<file path="src/rtl/uart_rx_os.sv">
// 16x-oversampling UART receiver (8N1, optional parity) that pushes good bytes into the RX FIFO.
// Define UART_RX_PARITY_EN to add a parity bit, the PARITY state and the PARERR port.
`timescale 1ns/1ps

module uart_rx_os #(
  parameter int DIV_W      = 16,
  parameter bit PARITY_ODD = 1'b0
) (
  input  logic             CLK,
  input  logic             RST,
  input  logic             EN,
  input  logic [DIV_W-1:0] DIV,
  input  logic             RX,
  input  logic             ISFULL,
  output logic             WRITE,
  output logic [7:0]       DATA,
  output logic             FRAMEERR,
  output logic             OVERRUN,
`ifdef UART_RX_PARITY_EN
  output logic             PARERR,
`endif
  output logic             BUSY
);

  typedef enum logic [2:0] {
    ST_IDLE,
    ST_START,
    ST_DATA,
`ifdef UART_RX_PARITY_EN
    ST_PARITY,
`endif
    ST_STOP
  } state_t;

  state_t           state, state_n;
  logic             rx_meta, rxs;
  logic [DIV_W-1:0] div_eff, tick_cnt;
  logic             tick, start_go;
  logic [3:0]       scnt, scnt_n;
  logic [2:0]       bit_idx, bit_n;
  logic [7:0]       shr, shr_n, data_n;
  logic             armed, armed_n;
  logic             s7, s7_n, s8, s8_n, vote;
  logic             write_n, fe_n, ov_n;
`ifdef UART_RX_PARITY_EN
  logic             par_bad, par_bad_n, parerr_n;
`else
  logic             unused_parity_cfg;
  assign unused_parity_cfg = PARITY_ODD;
`endif

  // Synchroniser idles high so reset never looks like a start edge.
  // NOTE: every clocked process uses non-blocking assignments so all flops update together.
  always_ff @(posedge CLK or posedge RST) begin
    if (RST) begin
      rx_meta <= 1'b1;
      rxs     <= 1'b1;
    end else begin
      rx_meta <= RX;
      rxs     <= rx_meta;
    end
  end

  // Oversample tick; a divisor of 0 behaves as 1, and >= tolerates a divisor shrunk mid-count.
  assign div_eff = (DIV == '0) ? DIV_W'(1) : DIV;
  assign tick    = (tick_cnt >= div_eff - DIV_W'(1));

  always_ff @(posedge CLK or posedge RST) begin
    if (RST)                         tick_cnt <= '0;
    else if (!EN || start_go || tick) tick_cnt <= '0;
    else                             tick_cnt <= tick_cnt + DIV_W'(1);
  end

  // Majority of the three centre samples; the third sample is the live one at SCNT=9.
  assign vote = (s7 & s8) | (s7 & rxs) | (s8 & rxs);

  // NOTE: every output of this block gets a default first, so no latch can be inferred.
  always_comb begin
    state_n  = state;
    scnt_n   = scnt;
    bit_n    = bit_idx;
    shr_n    = shr;
    armed_n  = armed;
    s7_n     = s7;
    s8_n     = s8;
    data_n   = DATA;
    write_n  = 1'b0;
    fe_n     = 1'b0;
    ov_n     = 1'b0;
    start_go = 1'b0;
`ifdef UART_RX_PARITY_EN
    par_bad_n = par_bad;
    parerr_n  = 1'b0;
`endif
    if (!EN) begin
      state_n = ST_IDLE;
      armed_n = 1'b0;
    end else if (tick) begin
      if (state != ST_IDLE) begin
        scnt_n = scnt + 4'd1;
        if (scnt == 4'd7) s7_n = rxs;
        if (scnt == 4'd8) s8_n = rxs;
      end
      case (state)
        ST_IDLE: begin
          if (rxs) armed_n = 1'b1;
          else if (armed) begin
            state_n  = ST_START;
            scnt_n   = 4'd0;
            start_go = 1'b1;
          end
        end
        ST_START: begin
          if (scnt == 4'd9 && vote) state_n = ST_IDLE;
          else if (scnt == 4'd15) begin
            state_n = ST_DATA;
            bit_n   = 3'd0;
          end
        end
        ST_DATA: begin
          if (scnt == 4'd9) shr_n = {vote, shr[7:1]};
          if (scnt == 4'd15) begin
            if (bit_idx == 3'd7) begin
`ifdef UART_RX_PARITY_EN
              state_n = ST_PARITY;
`else
              state_n = ST_STOP;
`endif
            end else begin
              bit_n = bit_idx + 3'd1;
            end
          end
        end
`ifdef UART_RX_PARITY_EN
        ST_PARITY: begin
          if (scnt == 4'd9)  par_bad_n = (vote != (PARITY_ODD ? ~^shr : ^shr));
          if (scnt == 4'd15) state_n   = ST_STOP;
        end
`endif
        ST_STOP: begin
          // Leave at mid-stop so the next start edge is never missed.
          if (scnt == 4'd9) begin
            state_n = ST_IDLE;
            if (!vote) begin
              fe_n    = 1'b1;
              armed_n = 1'b0;
            end else if (ISFULL) begin
              ov_n = 1'b1;
`ifdef UART_RX_PARITY_EN
              parerr_n = par_bad;
`endif
            end else begin
              data_n  = shr;
              write_n = 1'b1;
`ifdef UART_RX_PARITY_EN
              parerr_n = par_bad;
`endif
            end
          end
        end
        default: state_n = ST_IDLE;
      endcase
    end
  end

  always_ff @(posedge CLK or posedge RST) begin
    if (RST) begin
      state    <= ST_IDLE;
      scnt     <= 4'd0;
      bit_idx  <= 3'd0;
      shr      <= 8'h00;
      armed    <= 1'b0;
      s7       <= 1'b1;
      s8       <= 1'b1;
      DATA     <= 8'h00;
      WRITE    <= 1'b0;
      FRAMEERR <= 1'b0;
      OVERRUN  <= 1'b0;
`ifdef UART_RX_PARITY_EN
      par_bad  <= 1'b0;
      PARERR   <= 1'b0;
`endif
    end else begin
      state    <= state_n;
      scnt     <= scnt_n;
      bit_idx  <= bit_n;
      shr      <= shr_n;
      armed    <= armed_n;
      s7       <= s7_n;
      s8       <= s8_n;
      DATA     <= data_n;
      WRITE    <= write_n;
      FRAMEERR <= fe_n;
      OVERRUN  <= ov_n;
`ifdef UART_RX_PARITY_EN
      par_bad  <= par_bad_n;
      PARERR   <= parerr_n;
`endif
    end
  end

  assign BUSY = (state != ST_IDLE);

endmodule
</file>
<file path="config.mk">
export PLATFORM = ihp-sg13g2
export DESIGN_NAME = uart_rx_os
export DESIGN_NICKNAME = d
export VERILOG_FILES = /design/src/rtl/uart_rx_os.sv
export SDC_FILE = /design/constraint.sdc
export NUM_CORES = 1
export LEC_CHECK = 0
export CORE_MARGIN = 30
export CORE_UTILIZATION = 64
export DETAILED_ROUTE_END_ITERATION = 7
export DONT_BUFFER_PORTS = 1
export PLACE_DENSITY = 0.82
export SKIP_CTS_REPAIR_TIMING = 1
export SLEW_MARGIN = 20
export SYNTH_ARGS = -nofsm -noshare
export SYNTH_HDL_FRONTEND = slang
export SYNTH_SLANG_ARGS = --single-unit
</file>
<file path="constraint.sdc">
create_clock -name CLK -period 2.64 [get_ports CLK]
set_clock_uncertainty 0.05 [all_clocks]
set_input_delay 0.528 -clock CLK [delete_from_list [all_inputs] [get_ports CLK]]
set_output_delay 0.528 -clock CLK [all_outputs]
set_load 0.05 [all_outputs]
</file>
==> results of run 1 <==
report_power, final:
part	internal [uW]	switching, uW
sequential	1000	6.56
clock	134	161
combinational	31.2	50.4
total	1160	217
worst paths after layout:
kind | cells after the start | startpoint | endpoint | slack (ns)
hold / removal | 0 | rx_meta$_DFF_PP1_ | rxs$_DFF_PP1_ | 0.15
setup reg to reg | 12 | tick_cnt[12]$_DFF_PP0_ | bit_idx[0]$_DFFE_PP0P_ | 0.48
setup / recovery | 12 | DIV[3] | bit_idx[0]$_DFFE_PP0P_ | 0.21
min in group asynchronous | 1 | RST | shr[1]$_DFFE_PP0P_ | 0.52
max in group asynchronous | 4 | RST | tick_cnt[0]$_DFF_PP0_ | 1.36
hold reg to reg | 0 | rx_meta$_DFF_PP1_ | rxs$_DFF_PP1_ | 0.15
through the flow:
stage | power, uW | setup WS (ns)
2_1_floorplan | 1100 | 0.187
3_3_place_gp | 1100 | 0.0467
3_5_place_dp | 1100 | -0.0255
4_1_cts | 1390 | 0.215
5_1_grt | 1430 | 0.0872
6_report | 1380 | 0.207
layer usage:
layer | GRT usage | routed length [um] | up-vias
Metal5 | 0 | 0 | -
Metal4 | 0.00185 | 439 | 0
Metal3 | 0.0936 | 4650 | 101
Metal2 | 0.151 | 5550 | 1367
Metal1 | - | - | 1505
critical path, stage by stage:
cell	delay (ns)
nor4_2	0.26
buf_8	0.16
nand4_1	0.19
and3_1	0.15
or4_1	0.21
and3_1	0.12
and4_1	0.09
a221oi_1	0.16
buf_8	0.15
buf_1	0.15
nand2b_1	0.15
mux2_1	0.18
kinds of logic (layout without fill, tap and decap cells):
group	count (synthesis)	in the layout	synth area share
and+or+nand+nor	189	189	0.294
AOI/OAI and AO/OA	75	75	0.130
buffers and inverters	62	66	0.0783
DFF	49	49	0.389
muxes	24	24	0.0706
xor gates and xnor gates	16	16	0.0377
registers in the layout, summed over array words and instances, names as in the netlist:
register  flops
tick_cnt     16
DATA          8
shr           8
scnt          4
bit_idx       3
state         2
FRAMEERR      1
OVERRUN       1
WRITE         1
armed         1
rx_meta       1
rxs           1
s7            1
s8            1
cell usage in the layout (no fill, tap or decap), types with 13 or more instances in the layout:
master | Yosys | routed
mux2_1 | 24 | 24
dfrbpq_1 | 49 | 49
nand3_1 | 16 | 16
o21ai_1 | 26 | 26
a21oi_1 | 17 | 17
nor2_1 | 37 | 37
inv_1 | 22 | 29
nor3_1 | 20 | 20
buf_1 | 21 | 22
nand4_1 | 13 | 13
nand2_1 | 30 | 30
final cells by class:
cell class,count,area share
inverter,22,0.0192
timing repair buffer,28,0.0400
multi-input combinational,304,0.528
clock inverter,7,0.00612
clock buffer,9,0.0210
sequential,49,0.386
==> flow_summary.json, run 1 <==
{
  "setup_tns_ns": 0,
  "place_hpwl_mm": 8.29,
  "drv_fanout": 0,
  "cts.clk_slew.worst_paths_ns": 0.05,
  "synth_area_leaders": "dfrbpq_1 39%, mux2_1 7.1%, nor2_1 4.4%",
  "cts_root_buf": "buf_4",
  "area_growth_pct": 0.883,
  "synth_nets": 436,
  "worstHoldPathType": "flop to flop",
  "diodes": 0,
  "wl_mm": 10.6,
  "ys.flop_type": "dfrbpq_1",
  "synth_common_cells": "49 x dfrbpq_1, 37 x nor2_1, 30 x nand2_1",
  "drtIter0Drc": 268,
  "fp.dieArea_um2": 25000,
  "gr-total-overflow": 0,
  "numCtsBuffers": 9,
  "final_nets": 435,
  "syn_area_um2": 6170,
  "tapCellCount": 0,
  "clock_path_buffers": 2,
  "whs_ns": 0.147,
  "required_ns": 2.71,
  "yosys.cell_count.top_type": "dfrbpq_1",
  "drive_gt1_frac": 0.0453,
  "drt_pre_antenna_iters": 5,
  "htreeDepth": 3,
  "ys_warn_count": 1,
  "relSlewSlack": 0.864,
  "die_x_um": 158,
  "p_per_area_nw_per_um2": 222,
  "p_leak_uw": 0.213,
  "clock_sinks": 49,
  "placedCellCount": 403,
  "avgSynthCellArea_um2": 14.9,
  "rsz0062_at_grt": "false",
  "cp_max_fo": 8,
  "ys_types": 29,
  "drc": 0,
  "cts_tree": "built",
  "synth_top_area_cell": "dfrbpq_1",
  "worstMarginPinSlew_ns": 0.341,
  "ant_nets": 0,
  "grt_pass1_wl_mm": 17.4,
  "end_kind": "flop",
  "dr_total_vias": 2973,
  "fin_cells": 419,
  "die_y_um": 158,
  "coreArea_um2": 9250,
  "ir_worst_vdd_uv": 3280,
  "multi_input_area_um2": 3280,
  "yosysSeqAreaShare": 0.389,
  "grt_pass1_vias": 2885,
  "io_buffers": 0,
  "drv_cap": 0,
  "viasPerCell": 7.10,
  "fillers": 468,
  "cp_data_arrival_time_ns": 2.50,
  "fin_crit_ns": 2.43,
  "antenna_found_initial": 0,
  "finalSetupViolCount": 0,
  "finalMaxSlewViolations": 0,
  "grt_max_degree": 13,
  "critical_path_class": "primary input to flop",
  "row_count": 25,
  "grt_usage": 0.0598,
  "clock_latency_ns": 0.23,
  "regArea_um2": 2400,
  "fin_crit_sh": 0.922,
  "status": "complete, no violations",
  "hold_viol_final": 0,
  "wl_per_cell_um": 25.4,
  "design_area_um2": 6220,
  "place_area_um2": 6050,
  "io_pins": 33,
  "final_core_util": 0.672,
  "ys_ff_latch": 49,
  "max_freq_mhz": 411,
  "start_util": 0.666,
  "yosys.area.top_type_share": 0.389,
  "syn_inst": 415,
  "critPathLaunchType": "primary input",
  "place.gp.congestion": 0.491
}
(Power assumes the default switching activity.)
==> run 2, diff against run 1 <==
==> constraint.sdc (replaced) <==
create_clock -name CLK -period 2.64 [get_ports CLK]
set_clock_uncertainty 0.05 [all_clocks]
set_input_delay 0.264 -clock CLK [delete_from_list [all_inputs] [get_ports CLK]]
set_output_delay 0.264 -clock CLK [all_outputs]
set_load 0.05 [all_outputs]
==> run 2 against run 1 <==
  * Critical path depth unchanged
  * Worst hold slack got worse by 0.12 ns
  * Sequential share of layout area increased by 0.39 points
  * Wire length decreased by 4.5%
  * Core utilization decreased by 0.67 points
  * Setup slack improved by 0.17 ns
  * Total power about the same
  * Sequential power about the same
  * Register-to-register slack about the same
  * Critical path type unchanged
  * Largest cell class unchanged
  * Largest power group unchanged
==> flow_summary.json, run 2 (synthesis gave the netlist of run 1 again) <==
{
  "status": "complete, no violations",
  "p_per_area_nw_per_um2": 224,
  "cp-endpoint": "scnt[3]$_DFFE_PP0P_",
  "clock_latency_ns": 0.23,
  "worstReg2RegStart": "tick_cnt[12]$_DFF_PP0_",
  "r2r_cells": 11,
  "reg2reg_slack_ns": 0.49,
  "coreArea_um2": 9250,
  "final_nets": 432,
  "diodes": 0,
  "crit_start": "DIV[3]",
  "die_x_um": 158,
  "multi_input_area_um2": 3280,
  "dr_total_vias": 2837,
  "fillers": 450,
  "antenna_found_initial": 0,
  "largest_register_ffs": 16,
  "max_freq_mhz": 443,
  "finalSetupViolCount": 0,
  "io_buffers": 0,
  "clock_path_buffers": 2,
  "drv_fanout": 0,
  "cts_root_buf": "buf_4",
  "relSlewSlack": 0.842,
  "regMostFlops": "tick_cnt",
  "reg_top3": "tick_cnt: 16 flops, DATA: 8 flops, shr: 8 flops",
  "place.gp.congestion": 0.502,
  "drv_cap": 0,
  "design_area_um2": 6160,
  "required_ns": 2.70,
  "drive_gt1_frac": 0.0385,
  "switchingPower_uw": 218,
  "grt_usage": 0.0578,
  "cp_max_fo": 6,
  "final_core_util": 0.666,
  "wl_per_cell_um": 24.4,
  "worstHoldPathType": "primary input to flop",
  "finalMaxSlewViolations": 0,
  "rr_endpoint": "scnt[3]$_DFFE_PP0P_",
  "rsz0062_at_grt": "false",
  "row_count": 25,
  "worstMarginPinSlew_ns": 0.396,
  "start_util": 0.666,
  "place_ws_ns": 0.169,
  "fin_crit_ns": 2.26,
  "die_y_um": 158,
  "tapCellCount": 0,
  "viasPerCell": 6.82,
  "drc": 0,
  "grt_max_degree": 13,
  "end_kind": "flop",
  "fp.dieArea_um2": 25000,
  "cts.clk_slew.worst_paths_ns": 0.05,
  "cts_tree": "built",
  "setup_slack_ns": 0.380,
  "grt_pass1_vias": 2835,
  "hold_viol_final": 0,
  "drt_pre_antenna_iters": 4,
  "p_seq_frac": 0.728,
  "p_sw_frac": 0.158,
  "area_growth_pct": -0.118,
  "cp_data_arrival_time_ns": 2.32,
  "critPathLaunchType": "primary input",
  "internal_power_uw": 1160,
  "gr-total-overflow": 0,
  "ir_worst_vdd_uv": 2060,
  "p_clk_frac": 0.213,
  "place_hpwl_mm": 8.04,
  "grt_pass1_wl_mm": 17.0,
  "critical_path_class": "primary input to flop",
  "clock_sinks": 49,
  "drtIter0Drc": 240,
  "p_leak_uw": 0.220,
  "power_frac_comb": 0.059,
  "htreeDepth": 3,
  "numCtsBuffers": 9,
  "regArea_um2": 2400,
  "io_pins": 33,
  "setup_tns_ns": 0,
  "final_common_cell": "dfrbpq_1",
  "place_area_um2": 5990,
  "wl_mm": 10.2,
  "fin_crit_sh": 0.856,
  "final_cell_mix": "49 x dfrbpq_1, 37 x nor2_1, 30 x nand2_1",
  "ant_nets": 0
}
==> run 2: worst min-delay path by stage <==
| stage | cells after the start | endpoint | startpoint | slack, ns |
|---|---|---|---|---|
| 6_report | 1 | rx_meta$_DFF_PP1_ | RX | 0.03 |
| 5_1_grt | 1 | rx_meta$_DFF_PP1_ | RX | 0.006 |
| 3_5_place_dp | 0 | rxs$_DFF_PP1_ | rx_meta$_DFF_PP1_ | 0.14 |
| 3_3_place_gp | 0 | rxs$_DFF_PP1_ | rx_meta$_DFF_PP1_ | 0.13 |
| 4_1_cts | 1 | rx_meta$_DFF_PP1_ | RX | 0.02 |
| 2_1_floorplan | 0 | rxs$_DFF_PP1_ | rx_meta$_DFF_PP1_ | 0.13 |
==> run 2: through the flow <==
| step | cells | hold slack [ns] | power, uW |
|---|---|---|---|
| floorplan | 415 | 0.134 | 1100 |
| global placement | 400 | 0.134 | 1100 |
| detailed placement | 400 | 0.141 | 1100 |
| CTS | 416 | 0.0216 | 1390 |
| global route | 416 | 0.00583 | 1430 |
| finish | 416 | 0.0316 | 1380 |
==> run 2: per-layer routing <==
metal,vias to the layer above,GRT usage,wire length [um]
Metal5,-,0,3
Metal2,1262,0.148,5500
Metal3,74,0.0891,4340
Metal1,1499,-,-
Metal4,2,0.00111,313
==> run 2: final cells by class <==
type,instances,share of cell area
clock inverters,7,0.00619
flip-flops and latches,49,0.390
clock buffers,9,0.0212
multi-input cells,304,0.533
inverters,22,0.0194
repair buffers,25,0.0303
==> run 2: critical path, cell delays in order <==
cell and delay [ns]:
or4_1 0.27, buf_1 0.15, nor4_1 0.25, o21ai_1 0.12, a221oi_1 0.18, o21ai_1 0.11
and4_1 0.11, a221oi_1 0.26, buf_1 0.20, buf_1 0.15, a21o_1 0.13, a21o_1 0.12
==> run 2: power by group through the flow <==
stage / sequential (uW) / clock, uW / combinational (uW)
global route: 1010 / 333 / 91.5
floorplan: 1020 / 0 / 80.6
CTS: 1010 / 304 / 80.8
global placement: 1020 / 0 / 78.4
finish: 1010 / 295 / 81.4
detailed placement: 1020 / 0 / 80.3
==> run 3, diff against run 2 <==
--- a/config.mk
+++ b/config.mk
@@ -5,6 +5,7 @@
 export SDC_FILE = /design/constraint.sdc
 export NUM_CORES = 1
 export LEC_CHECK = 0
+export CORE_ASPECT_RATIO = 1.5
 export CORE_MARGIN = 30
 export CORE_UTILIZATION = 64
 export DETAILED_ROUTE_END_ITERATION = 7
==> run 3 against run 2 <==
  * Non-clock buffer count grew 2
  * Combinational power decreased by 1%
  * Final area grew 0.27%
  * Largest power group unchanged
  * Highest routed layer is now Metal4
==> flow_summary.json, run 3 (synthesis gave the netlist of run 1 again) <==
{
  "grt_pass1_wl_mm": 16.6,
  "numCtsBuffers": 9,
  "worstMarginPinSlew_ns": 0.322,
  "final_common_cell": "dfrbpq_1",
  "cp_max_fo": 8,
  "fp.dieArea_um2": 25300,
  "dr_wl_metal3_mm": 3.90,
  "slowest_delay_ns": 0.27,
  "max_freq_mhz": 450,
  "reg_top3": "tick_cnt: 16 flops, DATA: 8 flops, shr: 8 flops",
  "coreArea_um2": 9340,
  "drt_pre_antenna_iters": 5,
  "hold_viol_final": 0,
  "drv_fanout": 0,
  "die_x_um": 140,
  "dr_total_vias": 2901,
  "internal_power_uw": 1160,
  "place_hpwl_mm": 8.38,
  "drc": 0,
  "finalMaxSlewViolations": 0,
  "worstHoldPathType": "primary input to flop",
  "clock_sinks": 49,
  "drv_cap": 0,
  "hold_path_depth": 1,
  "final_cell_mix": "49 x dfrbpq_1, 37 x nor2_1, 30 x nand2_1",
  "wirelength_metal2_mm": 5.68,
  "cp-endpoint": "DATA[1]$_DFFE_PP0P_",
  "drtIter0Drc": 250,
  "p_per_area_nw_per_um2": 222,
  "start_util": 0.661,
  "p_sw_frac": 0.151,
  "regArea_um2": 2400,
  "cts_tree": "built",
  "rr_endpoint": "scnt[0]$_DFFE_PP0P_",
  "dr_wl_metal4_um": 732,
  "worstReg2RegStart": "tick_cnt[14]$_DFF_PP0_",
  "htreeDepth": 3,
  "fin_crit_sh": 0.841,
  "whs_ns": 0.0321,
  "clock_latency_ns": 0.23,
  "rsz0062_at_grt": "false",
  "crit_start": "DIV[5]",
  "area_growth_pct": 0.147,
  "critPathMostFrequentCell": "buf_1",
  "status": "complete, no violations",
  "diodes": 0,
  "p_seq_frac": 0.734,
  "critPathSlowestCell": "nor4_1",
  "clock_path_buffers": 2,
  "critical_path_class": "primary input to flop",
  "r2r_cells": 11,
  "wl_mm": 10.3,
  "die_y_um": 180,
  "cts_root_buf": "buf_4",
  "final_nets": 434,
  "p_clk_frac": 0.207,
  "grt_pass1_vias": 2664,
  "cp_data_arrival_time_ns": 2.28,
  "end_kind": "flop",
  "reg2reg_slack_ns": 0.59,
  "switchingPower_uw": 208,
  "ir_worst_vdd_uv": 1710,
  "cts.clk_slew.worst_paths_ns": 0.04,
  "critPathLaunchType": "primary input",
  "p_leak_uw": 0.225,
  "grt_usage": 0.0560,
  "fin_crit_ns": 2.22,
  "gr-total-overflow": 0,
  "row_count": 31,
  "largest_register_ffs": 16,
  "power_frac_comb": 0.059,
  "drive_gt1_frac": 0.0407,
  "grt_max_degree": 13,
  "required_ns": 2.70,
  "regMostFlops": "tick_cnt",
  "relSlewSlack": 0.872,
  "place.gp.congestion": 0.498,
  "multi_input_area_um2": 3280,
  "wl_per_cell_um": 24.7,
  "setup_tns_ns": 0,
  "finalSetupViolCount": 0,
  "viasPerCell": 6.94,
  "io_pins": 33,
  "crit_chain": "nor4_1 > buf_2 > nand4_1 > buf_1 > a21oi_1 > or4_1 > and3_1 > and4_1 > a221oi_1 > nor4_2 > buf_1 > mux2_1",
  "fillers": 446,
  "antenna_found_initial": 0,
  "ant_nets": 0,
  "hp-start": "RX",
  "tapCellCount": 0,
  "io_buffers": 0
}
[run 3: cell types whose count changed in the layout (fill, tap and decap cells not counted), sizes merged]
cell / previous run / this run
buf: 34 / 36
[run 3: per-stage QoR]
step / setup WS [ns] / total power (uW) / utilization / instances / area [um^2]
5_1_grt: 0.293 / 1420 / 0.661 / 418 / 6180
6_report: 0.419 / 1370 / 0.661 / 418 / 6180
2_1_floorplan: 0.451 / 1100 / - / 415 / 6170
4_1_cts: 0.444 / 1380 / 0.661 / 418 / 6180
3_3_place_gp: 0.232 / 1100 / 0.643 / 402 / 6010
3_5_place_dp: 0.197 / 1100 / 0.643 / 402 / 6010
[run 3: critical path: cells and delay by family]
family,cells,cell delay (ns)
AOI/OAI and AO/OA,2,0.18
and+or+nand+nor,6,1.06
buffers and inverters,3,0.57
muxes,1,0.22
[run 3: cell type report]
class | count | area share
multi-input cells | 304 | 0.532
flip-flops and latches | 49 | 0.389
repair buffers | 27 | 0.0329
clock buffers | 9 | 0.0212
inverters | 22 | 0.0194
clock inverters | 7 | 0.00617
[run 3: routing by layer]
layer | share of wire | up-vias | GRT usage
Metal1 | - | 1506 | -
Metal2 | 0.55 | 1249 | 0.155
Metal3 | 0.38 | 146 | 0.0757
Metal4 | 0.071 | 0 | 0.00248
Metal5 | 0 | - | 0
[run 3: worst min-delay path by stage]
stage                                    to  slack (ns)
final                     rx_meta$_DFF_PP1_        0.03
after CTS                 rx_meta$_DFF_PP1_        0.02
after global placement        rxs$_DFF_PP1_        0.13
after global routing      rx_meta$_DFF_PP1_       0.002
after detailed placement      rxs$_DFF_PP1_        0.13
after floorplan               rxs$_DFF_PP1_        0.13
[run 3: power by group through the flow]
stage | logic (uW) | clock network (uW) | registers (uW)
6_report | 80.4 | 285 | 1010
2_1_floorplan | 80.6 | 0 | 1020
5_1_grt | 90.1 | 321 | 1010
3_3_place_gp | 78.2 | 0 | 1020
3_5_place_dp | 79.7 | 0 | 1020
4_1_cts | 80.1 | 294 | 1010
